--- config.mk ---
export PLATFORM = ihp-sg13g2
export DESIGN_NAME = key_write_responder
export DESIGN_NICKNAME = d
export VERILOG_FILES = /design/src/rtl/key_write_responder.sv
export SDC_FILE = /design/constraint.sdc
export NUM_CORES = 1
export LEC_CHECK = 0
export BUFFER_PORTS_ARGS = -buffer_cell sg13g2_buf_2
export CAP_MARGIN = 40
export CORE_MARGIN = 17
export CORE_UTILIZATION = 50
export CTS_CLUSTER_DIAMETER = 150
export DETAILED_ROUTE_END_ITERATION = 6
export PLACE_DENSITY = 0.68
export SETUP_SLACK_MARGIN = 0.05
export SYNTH_ARGS = -nofsm -noshare
export SYNTH_HDL_FRONTEND = slang
export SYNTH_SLANG_ARGS = --single-unit
--- constraint.sdc ---
create_clock -name clk -period 1.7 [get_ports clk]
set_clock_uncertainty 0.1 [all_clocks]
set_input_delay 0.34 -clock clk [delete_from_list [all_inputs] [get_ports clk]]
set_output_delay 0.34 -clock clk [all_outputs]
set_load 0.05 [all_outputs]
--- src/rtl/key_write_responder.sv ---
// rtl/key_write_responder.sv - key-write handshake responder with latency model and key FIFO
module key_write_responder #(
   parameter int DEPTH   = 4,
   parameter int LATENCY = 2
) (
   input  logic                     clk,
   input  logic                     rst,
   input  logic                     writeReq,
   input  logic [31:0]              key,
   output logic                     writeSucceeded,
   input  logic                     keyPop,
   output logic [31:0]              keyOut,
   output logic                     keyValid,
   output logic [$clog2(DEPTH):0]   keyCount,
   output logic                     full
);

   localparam int AW = $clog2(DEPTH);
   localparam int CW = AW + 1;

   typedef enum logic [1:0] {IDLE, BUSY, ACK, DROP} state_t;

   state_t          state, state_nxt;
   logic [3:0]      lat_cnt;
   logic [31:0]     hold;
   logic [31:0]     mem [DEPTH];
   logic [AW-1:0]   rd_ptr, wr_ptr;
   logic [CW-1:0]   count;
   logic            capture, push, pop;
   logic [31:0]     push_data;

   always_comb begin
      state_nxt = state;
      capture   = 1'b0;
      case (state)
         IDLE: begin
            if (writeReq && !full) begin
               capture   = 1'b1;
               state_nxt = (LATENCY > 0) ? BUSY : ACK;
            end
         end
         BUSY: if (lat_cnt <= 4'd1) state_nxt = ACK;
         ACK:  state_nxt = DROP;
         DROP: if (!writeReq) state_nxt = IDLE;
         default: state_nxt = IDLE;
      endcase
   end

   // With zero latency the push happens on the capture edge, before hold is loaded.
   assign push      = (state_nxt == ACK);
   assign push_data = (state == IDLE) ? key : hold;
   assign pop       = keyPop && keyValid;

   always_ff @(posedge clk or posedge rst) begin
      if (rst) begin
         state          <= IDLE;
         lat_cnt        <= 4'd0;
         hold           <= 32'h0;
         writeSucceeded <= 1'b0;
      end else begin
         state          <= state_nxt;
         writeSucceeded <= push;
         if (capture) begin
            hold    <= key;
            lat_cnt <= 4'(LATENCY);
         end else if (state == BUSY) begin
            lat_cnt <= lat_cnt - 4'd1;
         end
      end
   end

   always_ff @(posedge clk or posedge rst) begin
      if (rst) begin
         rd_ptr <= '0;
         wr_ptr <= '0;
         count  <= '0;
      end else begin
         if (push) wr_ptr <= wr_ptr + 1'b1;
         if (pop)  rd_ptr <= rd_ptr + 1'b1;
         case ({push, pop})
            2'b10:   count <= count + 1'b1;
            2'b01:   count <= count - 1'b1;
            default: count <= count;
         endcase
      end
   end

   always_ff @(posedge clk) begin
      if (push) mem[wr_ptr] <= push_data;
   end

   assign keyValid = (count != '0);
   assign keyOut   = keyValid ? mem[rd_ptr] : 32'h0;
   assign keyCount = count;
   assign full     = (count == CW'(DEPTH));

endmodule

==> flow_summary.json, run 1 <==
{
  "outcome": "finished with violations",
  "violations": "fanout limit",
  "initial_core_util_pct": 51.7,
  "first_pass_iters": 4,
  "tritoncts_num_sinks": 174,
  "ctsHtreeMaxLevel": 5,
  "worstSetupStartpoint": "rd_ptr[0]",
  "drv_fanout": 1,
  "syn_inst": 713,
  "combinational_cell_fraction_of_total_power_pct": 32.9,
  "synthesis.area_per_instance_um2": 20.6,
  "multiInputGateArea_um2": 5380,
  "power_frac_clock_pct": 21.2,
  "slew_viol_final": 0,
  "ant_nets": 0,
  "dr_total_vias": 5980,
  "worst_ep_arrival_time_ps": 1200,
  "timing_worst_setup_path_type": "reg -> out",
  "final.period_utilization_pct": 96.6,
  "vias_per_cell": 5.85,
  "drt-initial-drc-count": 267,
  "drive_gt1_share_pct": 17.0,
  "tap-cell-count": 0,
  "p_sw_w": 0.00526,
  "min_period_ps": 1640,
  "sw_frac_of_total_pct": 27.0,
  "timing.reg2reg.setup_slack_ps": 180,
  "layout-area-overhead-vs-synth_pct": 26.2,
  "antenna_violations_before_repair": 0,
  "worstReg2RegEnd": "hold[11]",
  "track_usage_pct": 8.54,
  "ys_ff_latch": 174,
  "clk-insertion-delay-late_ps": 370,
  "seq_pwr_share_pct": 45.9,
  "num_rows": 44,
  "cts-buffers-inserted": 49,
  "grt.overflow.total": 0,
  "critical_path.reg2reg.startpoint": "keyCount[2]",
  "cts_root_buf": "sg13g2_buf_8",
  "n_fill_cell": 1315,
  "antenna_cells": 0,
  "gp_congestion": 0.489,
  "worst_slack_ps": 57.3,
  "crit_end": "keyOut[23]",
  "leakage_power_figure_nw": 777,
  "postCtsHoldBufs": 0,
  "cts.path.max_buffers": 3,
  "finish.cell_count_without_fillers": 1022,
  "dp.final_hpwl_mm": 19.8,
  "power.ir.vdd_worst_mv": 33.6,
  "syn_area_um2": 14700,
  "worstRegToRegCells": 8,
  "power_density_nw_per_um2": 1050,
  "io_buffer_count": 73,
  "final_hold_viol_count": 0,
  "fmax_mhz": 609,
  "setup.worst_path.end_class": "output port",
  "synth.yosys.warnings": 1,
  "dieWidth_um": 206,
  "tightest_slew_ps": 315,
  "critPathLaunchType": "flop",
  "min_path_type": "in -> reg",
  "clk_pin_slew_ps": 30,
  "detailedPlace.worstSlack_ps": 141,
  "fp.coreArea_um2": 28400,
  "nNetsFinal": 1046,
  "netlist-cell-type-count": 29,
  "largest_net_degree_at_the_start_of_global_routing": 17,
  "design.die.area_um2": 42200,
  "setup_repair_after_global_routing_missed_its_margin": "true",
  "internal-power_w": 0.0142,
  "sequential_cell_area_um2": 8530,
  "data_required_critical_path_ps": 1260,
  "wire_per_inst_um": 26.0,
  "placed_cells": 945,
  "postRouteWirelength_mm": 26.5,
  "via_count_of_the_first_global_routing_pass": 6255,
  "drc": 0,
  "setup_viol_count_final": 0,
  "first_pass_grt_wire_length_mm": 42.1,
  "ios": 74,
  "seq_area_frac_synth_pct": 58.0,
  "max_cap_viol_count": 0,
  "slew-limit-headroom_pct": 87.4,
  "tritoncts": "done",
  "total_power_w": 0.0195,
  "timing.critical_path.fanout_max": 6,
  "die_h_um": 206
}
==> power by group through the flow <==
stage,Sequential [W],Clock [W],Combinational (W)
floorplan,0.00871,0,0.00436
global placement,0.00892,0,0.00532
detailed placement,0.00901,0,0.00546
CTS,0.00896,0.00420,0.00609
global route,0.00909,0.00439,0.00692
finish,0.00894,0.00414,0.00641
==> cell usage after synthesis <==
cell type / count / area, um^2
sg13g2_a21o_1: 1 / 12.7
sg13g2_a21oi_1: 39 / 354
sg13g2_a22oi_1: 1 / 10.8
sg13g2_and2_1: 34 / 308
sg13g2_buf_1: 12 / 87.1
sg13g2_buf_2: 15 / 136
sg13g2_buf_4: 19 / 276
sg13g2_buf_8: 13 / 307
sg13g2_dfrbpq_1: 174 / 8520
sg13g2_inv_1: 5 / 27.2
sg13g2_mux2_1: 33 / 599
sg13g2_mux4_1: 32 / 1220
sg13g2_nand2_1: 136 / 987
sg13g2_nand2b_1: 3 / 27.2
sg13g2_nand3_1: 3 / 27.2
sg13g2_nand4_1: 3 / 32.7
sg13g2_nor2_1: 4 / 29.0
sg13g2_nor2_2: 1 / 10.9
sg13g2_nor2b_1: 36 / 327
sg13g2_nor2b_2: 1 / 12.7
sg13g2_nor3_1: 2 / 18.1
sg13g2_nor3_2: 1 / 16.3
sg13g2_nor4_1: 1 / 10.9
sg13g2_o21ai_1: 134 / 1220
sg13g2_or3_1: 3 / 38.1
sg13g2_or4_1: 2 / 29.0
sg13g2_tiehi: 1 / 7.26
sg13g2_xnor2_1: 3 / 43.5
sg13g2_xor2_1: 1 / 14.5
==> worst min path at each step <==
stage,from,endpoint,slack (ps),cells after the start
after detailed placement,mem[2][24],mem[2][24],180,2
final,key[19],hold[19],70,2
after global placement,mem[1][29],mem[1][29],170,2
after floorplan,mem[2][0],mem[2][0],160,2
after global routing,key[13],hold[13],40,2
after CTS,key[9],hold[9],40,2
==> layout by cell type (no fill, tap or decap), drive strengths merged, types with 2 or more instances in the layout <==
cell type / n
inv: 19
a21oi: 39
or3: 3
tiehi: 128
dfrbpq: 174
nand2: 136
xnor2: 3
nand3: 3
buf: 227
nor3: 3
nor2b: 37
or4: 2
nor2: 5
nand4: 3
mux2: 33
nand2b: 3
o21ai: 134
mux4: 32
and2: 34
==> per-layer routing <==
layer | part of all wire, % | wire length, um | GRT usage [%]
Metal5 | 0 | 0 | 0
Metal4 | 2.1 | 561 | 0
Metal3 | 41 | 10800 | 12.5
Metal2 | 57 | 15100 | 22.8
==> through the flow <==
step                      hold slack (ps)  setup TNS [ps]  utilization, %  cell area, um^2
after floorplan                       162               0               -            15600
after global placement                171               0            57.2            16200
after detailed placement              176               0            57.2            16200
after CTS                            38.5               0            64.4            18300
after global routing                 36.1           -62.6            65.3            18600
final                                68.2               0            65.3            18600
==> flip-flops by register name, indices dropped and copies added, names as in the netlist <==
name,count
mem,128
hold,32
lat_cnt,4
keyCount,3
rd_ptr,2
state,2
wr_ptr,2
writeSucceeded,1
==> repair_timing <==
action | in CTS | in global routing
setup buffers | 9 | 6
setup endpoints to repair | 33 | 33
pin swaps | 3 | 11
gates resized for setup | 63 | 29
==> cell families after synthesis <==
group	after synthesis	share of synthesized area, %
AO/OA/AOI/OAI	175	10.8
XOR/XNOR	4	0.395
buffers and inverters	64	5.66
flip-flops	174	58.0
multiplexers	65	12.4
other	1	0.0493
AND/OR/NAND/NOR	230	12.7
==> cell type report <==
| class | count | area share (%) |
|---|---|---|
| sequential | 174 | 46.0 |
| multi-input combinational | 474 | 29.0 |
| timing repair buffer | 178 | 11.4 |
| clock buffer | 49 | 8.10 |
| tie | 128 | 5.01 |
| clock inverter | 14 | 0.411 |
| inverter | 5 | 0.147 |
==> worst max-delay path, cell delays in order (launching register included) <==
cell             delay, ps
sg13g2_dfrbpq_2        210
sg13g2_buf_8           110
sg13g2_buf_8           100
sg13g2_mux4_1          230
sg13g2_and2_2          100
sg13g2_buf_8            90
Note: power is estimated with default switching activity, not from simulation.
==> run 2, diff against run 1 <==
--- a/config.mk
+++ b/config.mk
@@ -7,9 +7,9 @@
 export LEC_CHECK = 0
 export BUFFER_PORTS_ARGS = -buffer_cell sg13g2_buf_2
 export CAP_MARGIN = 40
-export CORE_MARGIN = 17
 export CORE_UTILIZATION = 50
 export CTS_CLUSTER_DIAMETER = 150
+export CTS_CLUSTER_SIZE = 8
 export DETAILED_ROUTE_END_ITERATION = 6
 export PLACE_DENSITY = 0.68
 export SETUP_SLACK_MARGIN = 0.05
==> constraint.sdc (replaced) <==
create_clock -name clk -period 1.6 [get_ports clk]
set_clock_uncertainty 0.1 [all_clocks]
set_input_delay 0.32 -clock clk [delete_from_list [all_inputs] [get_ports clk]]
set_output_delay 0.32 -clock clk [all_outputs]
set_load 0.05 [all_outputs]
==> run 2 against run 1 <==
Effect of this change:
- the flow finishes with violations (fanout limit, setup timing)
- worst hold slack worse by 18 ps
- critical path depth unchanged
- sequential cell count unchanged
- global-route usage down 0.41 points
- die area up 0.98%
- first-iteration DRC count down 16%
- clock power up 6.3%
- combinational power up 5.3%
- final cell count unchanged
- routed wire length down 4.0%
- sequential power up 5.8%
- critical endpoint is now keyOut[0]
- highest routed layer unchanged
==> flow_summary.json, run 2 (synthesized netlist as in run 1, its figures left out) <==
{
  "setup_viol_count_final": 6,
  "fin_area_um2": 18600,
  "track_usage_pct": 8.13,
  "tritoncts": "done",
  "first_pass_grt_wire_length_mm": 40.3,
  "cts-buffers-inserted": 49,
  "setup.worst_path.end_class": "output port",
  "slew-limit-headroom_pct": 88.8,
  "layout.cells.most_common": "sg13g2_dfrbpq_1",
  "vias_per_cell": 5.59,
  "max_cap_viol_count": 0,
  "worstRegToRegCells": 6,
  "violations": "fanout limit, setup timing",
  "postRouteWirelength_mm": 25.5,
  "tap-cell-count": 0,
  "top_usage_layer": "Metal2",
  "detailedPlace.worstSlack_ps": 174,
  "timing.hold.worst_endpoint": "hold[15]",
  "via_count_of_the_first_global_routing_pass": 6106,
  "setup_repair_after_global_routing_missed_its_margin": "true",
  "layout-area-overhead-vs-synth_pct": 26.2,
  "dieWidth_um": 207,
  "min_period_ps": 1620,
  "power.ir.vdd_worst_mv": 21.0,
  "largest-register": "mem",
  "layout_common_cells": "sg13g2_dfrbpq_1, sg13g2_nand2_1, sg13g2_o21ai_1, sg13g2_tiehi, sg13g2_buf_1",
  "num_rows": 45,
  "cts.path.max_buffers": 3,
  "clk_pin_slew_ps": 30,
  "n_fill_cell": 1404,
  "fmax_mhz": 618,
  "worstReg2RegEnd": "mem[3][7]",
  "final.period_utilization_pct": 101,
  "timing_worst_setup_path_type": "reg -> out",
  "critical_path.reg2reg.startpoint": "lat_cnt[1]",
  "clk-insertion-delay-late_ps": 370,
  "io_buffer_count": 73,
  "timing.critical_path.fanout_max": 4,
  "groute.layer.metal3.usage_pct": 12.6,
  "outcome": "finished with violations",
  "grt.overflow.total": 0,
  "largest_register_ffs": 128,
  "design.die.area_um2": 42600,
  "antenna_cells": 0,
  "gp_congestion": 0.488,
  "tritoncts_num_sinks": 174,
  "leakage_power_figure_nw": 809,
  "placed_cells": 951,
  "timing.reg2reg.setup_slack_ps": 190,
  "antenna_violations_before_repair": 0,
  "drt-initial-drc-count": 223,
  "power_frac_clock_pct": 21.3,
  "tightest_slew_ps": 280,
  "die_h_um": 207,
  "initial_core_util_pct": 50.6,
  "post_place_instance_area_um2": 16300,
  "drc": 0,
  "largest_net_degree_at_the_start_of_global_routing": 17,
  "min_path_type": "in -> reg",
  "worst_ep_arrival_time_ps": 1200,
  "drv_fanout": 1,
  "hold_path_startpoint": "key[15]",
  "data_required_critical_path_ps": 1180,
  "first_pass_iters": 4,
  "finalSetupTns_ps": -64.0,
  "timing.hold.worst_path_depth": 2,
  "ios": 74,
  "internal-power_w": 0.0151,
  "sw_frac_of_total_pct": 26.8,
  "largestRegisters": "mem x128, hold x32, lat_cnt x4",
  "p_sw_w": 0.00553,
  "dr_total_vias": 5714,
  "wire_per_inst_um": 24.9,
  "worst_slack_ps": -19.3,
  "seq_pwr_share_pct": 45.9,
  "ctsHtreeMaxLevel": 5,
  "power_density_nw_per_um2": 1110,
  "groute.layer.metal2.usage_pct": 20.6,
  "grt_util_metal4_pct": 0.146,
  "drive_gt1_share_pct": 17.4,
  "fp.coreArea_um2": 29100,
  "critPathLaunchType": "flop",
  "dp.final_hpwl_mm": 18.9,
  "ant_nets": 0,
  "combinational_cell_fraction_of_total_power_pct": 32.7,
  "final_hold_viol_count": 0,
  "cts_root_buf": "sg13g2_buf_8",
  "finish.cell_count_without_fillers": 1022,
  "nNetsFinal": 1046,
  "slew_viol_final": 0
}
[run 2: changes by cell type in the layout (fill, tap and decap cells not counted)]
cell             previous run  this run
sg13g2_nand2b_1             3         2
sg13g2_and2_2              18        16
sg13g2_nor2b_1             36        35
sg13g2_buf_4               10        15
sg13g2_and2_1              16        18
sg13g2_buf_16              19        18
sg13g2_nor2b_2              1         2
sg13g2_nand2b_2             0         1
sg13g2_buf_1               80        76
[run 2: area by class of cell]
cell class / count / area, um^2 / area share (%)
sequential: 174 / 8530 / 46.0
clock inverter: 14 / 76.2 / 0.411
multi-input combinational: 474 / 5380 / 29.0
inverter: 5 / 27.2 / 0.147
timing repair buffer: 178 / 2110 / 11.4
tie: 128 / 929 / 5.00
clock buffer: 49 / 1500 / 8.10
[run 2: worst max-delay path: stages, from the launching register on]
cell and delay [ps]:
sg13g2_dfrbpq_2 200, sg13g2_buf_8 90, sg13g2_buf_1 100, sg13g2_mux4_1 240
sg13g2_and2_2 110, sg13g2_buf_8 90
[run 2: worst max path at each step]
stage | start | to | slack (ps)
2_1_floorplan | keyCount[1] | keyOut[22] | 110
3_3_place_gp | keyCount[1] | keyOut[25] | 210
3_5_place_dp | keyCount[0] | keyOut[25] | 170
4_1_cts | rd_ptr[0] | keyOut[31] | -60
5_1_grt | rd_ptr[0] | keyOut[31] | -110
6_report | rd_ptr[0] | keyOut[0] | -20
[run 2: power groups by stage]
stage	combinational [W]	sequential, W	clock (W)
floorplan	0.00464	0.00926	0
global placement	0.00576	0.00946	0
detailed placement	0.00587	0.00952	0
CTS	0.00671	0.00948	0.00443
global route	0.00729	0.00964	0.00464
finish	0.00675	0.00946	0.00440
[run 2: metal layers]
layer   share of wire, %  wire [um]
Metal5                 0          0
Metal4              0.87        222
Metal3                42      10700
Metal2                57      14500
[run 2: what timing repair did]
| action | CTS | global route |
|---|---|---|
| endpoints found under the setup margin | 33 | 34 |
| pin swaps | 7 | 3 |
| setup buffers | 4 | 4 |
| gates resized for setup | 86 | 8 |
| hold buffers | 0 | 0 |
| endpoints found under the hold margin | 0 | 0 |
[run 2: stage by stage]
stage,utilization (%),power (W),hold WS (ps)
floorplan,-,0.0139,162
detailed placement,56.2,0.0154,175
global route,63.9,0.0216,4.35
finish,63.9,0.0206,50.7
CTS,63.7,0.0206,27.7
global placement,56.2,0.0152,171
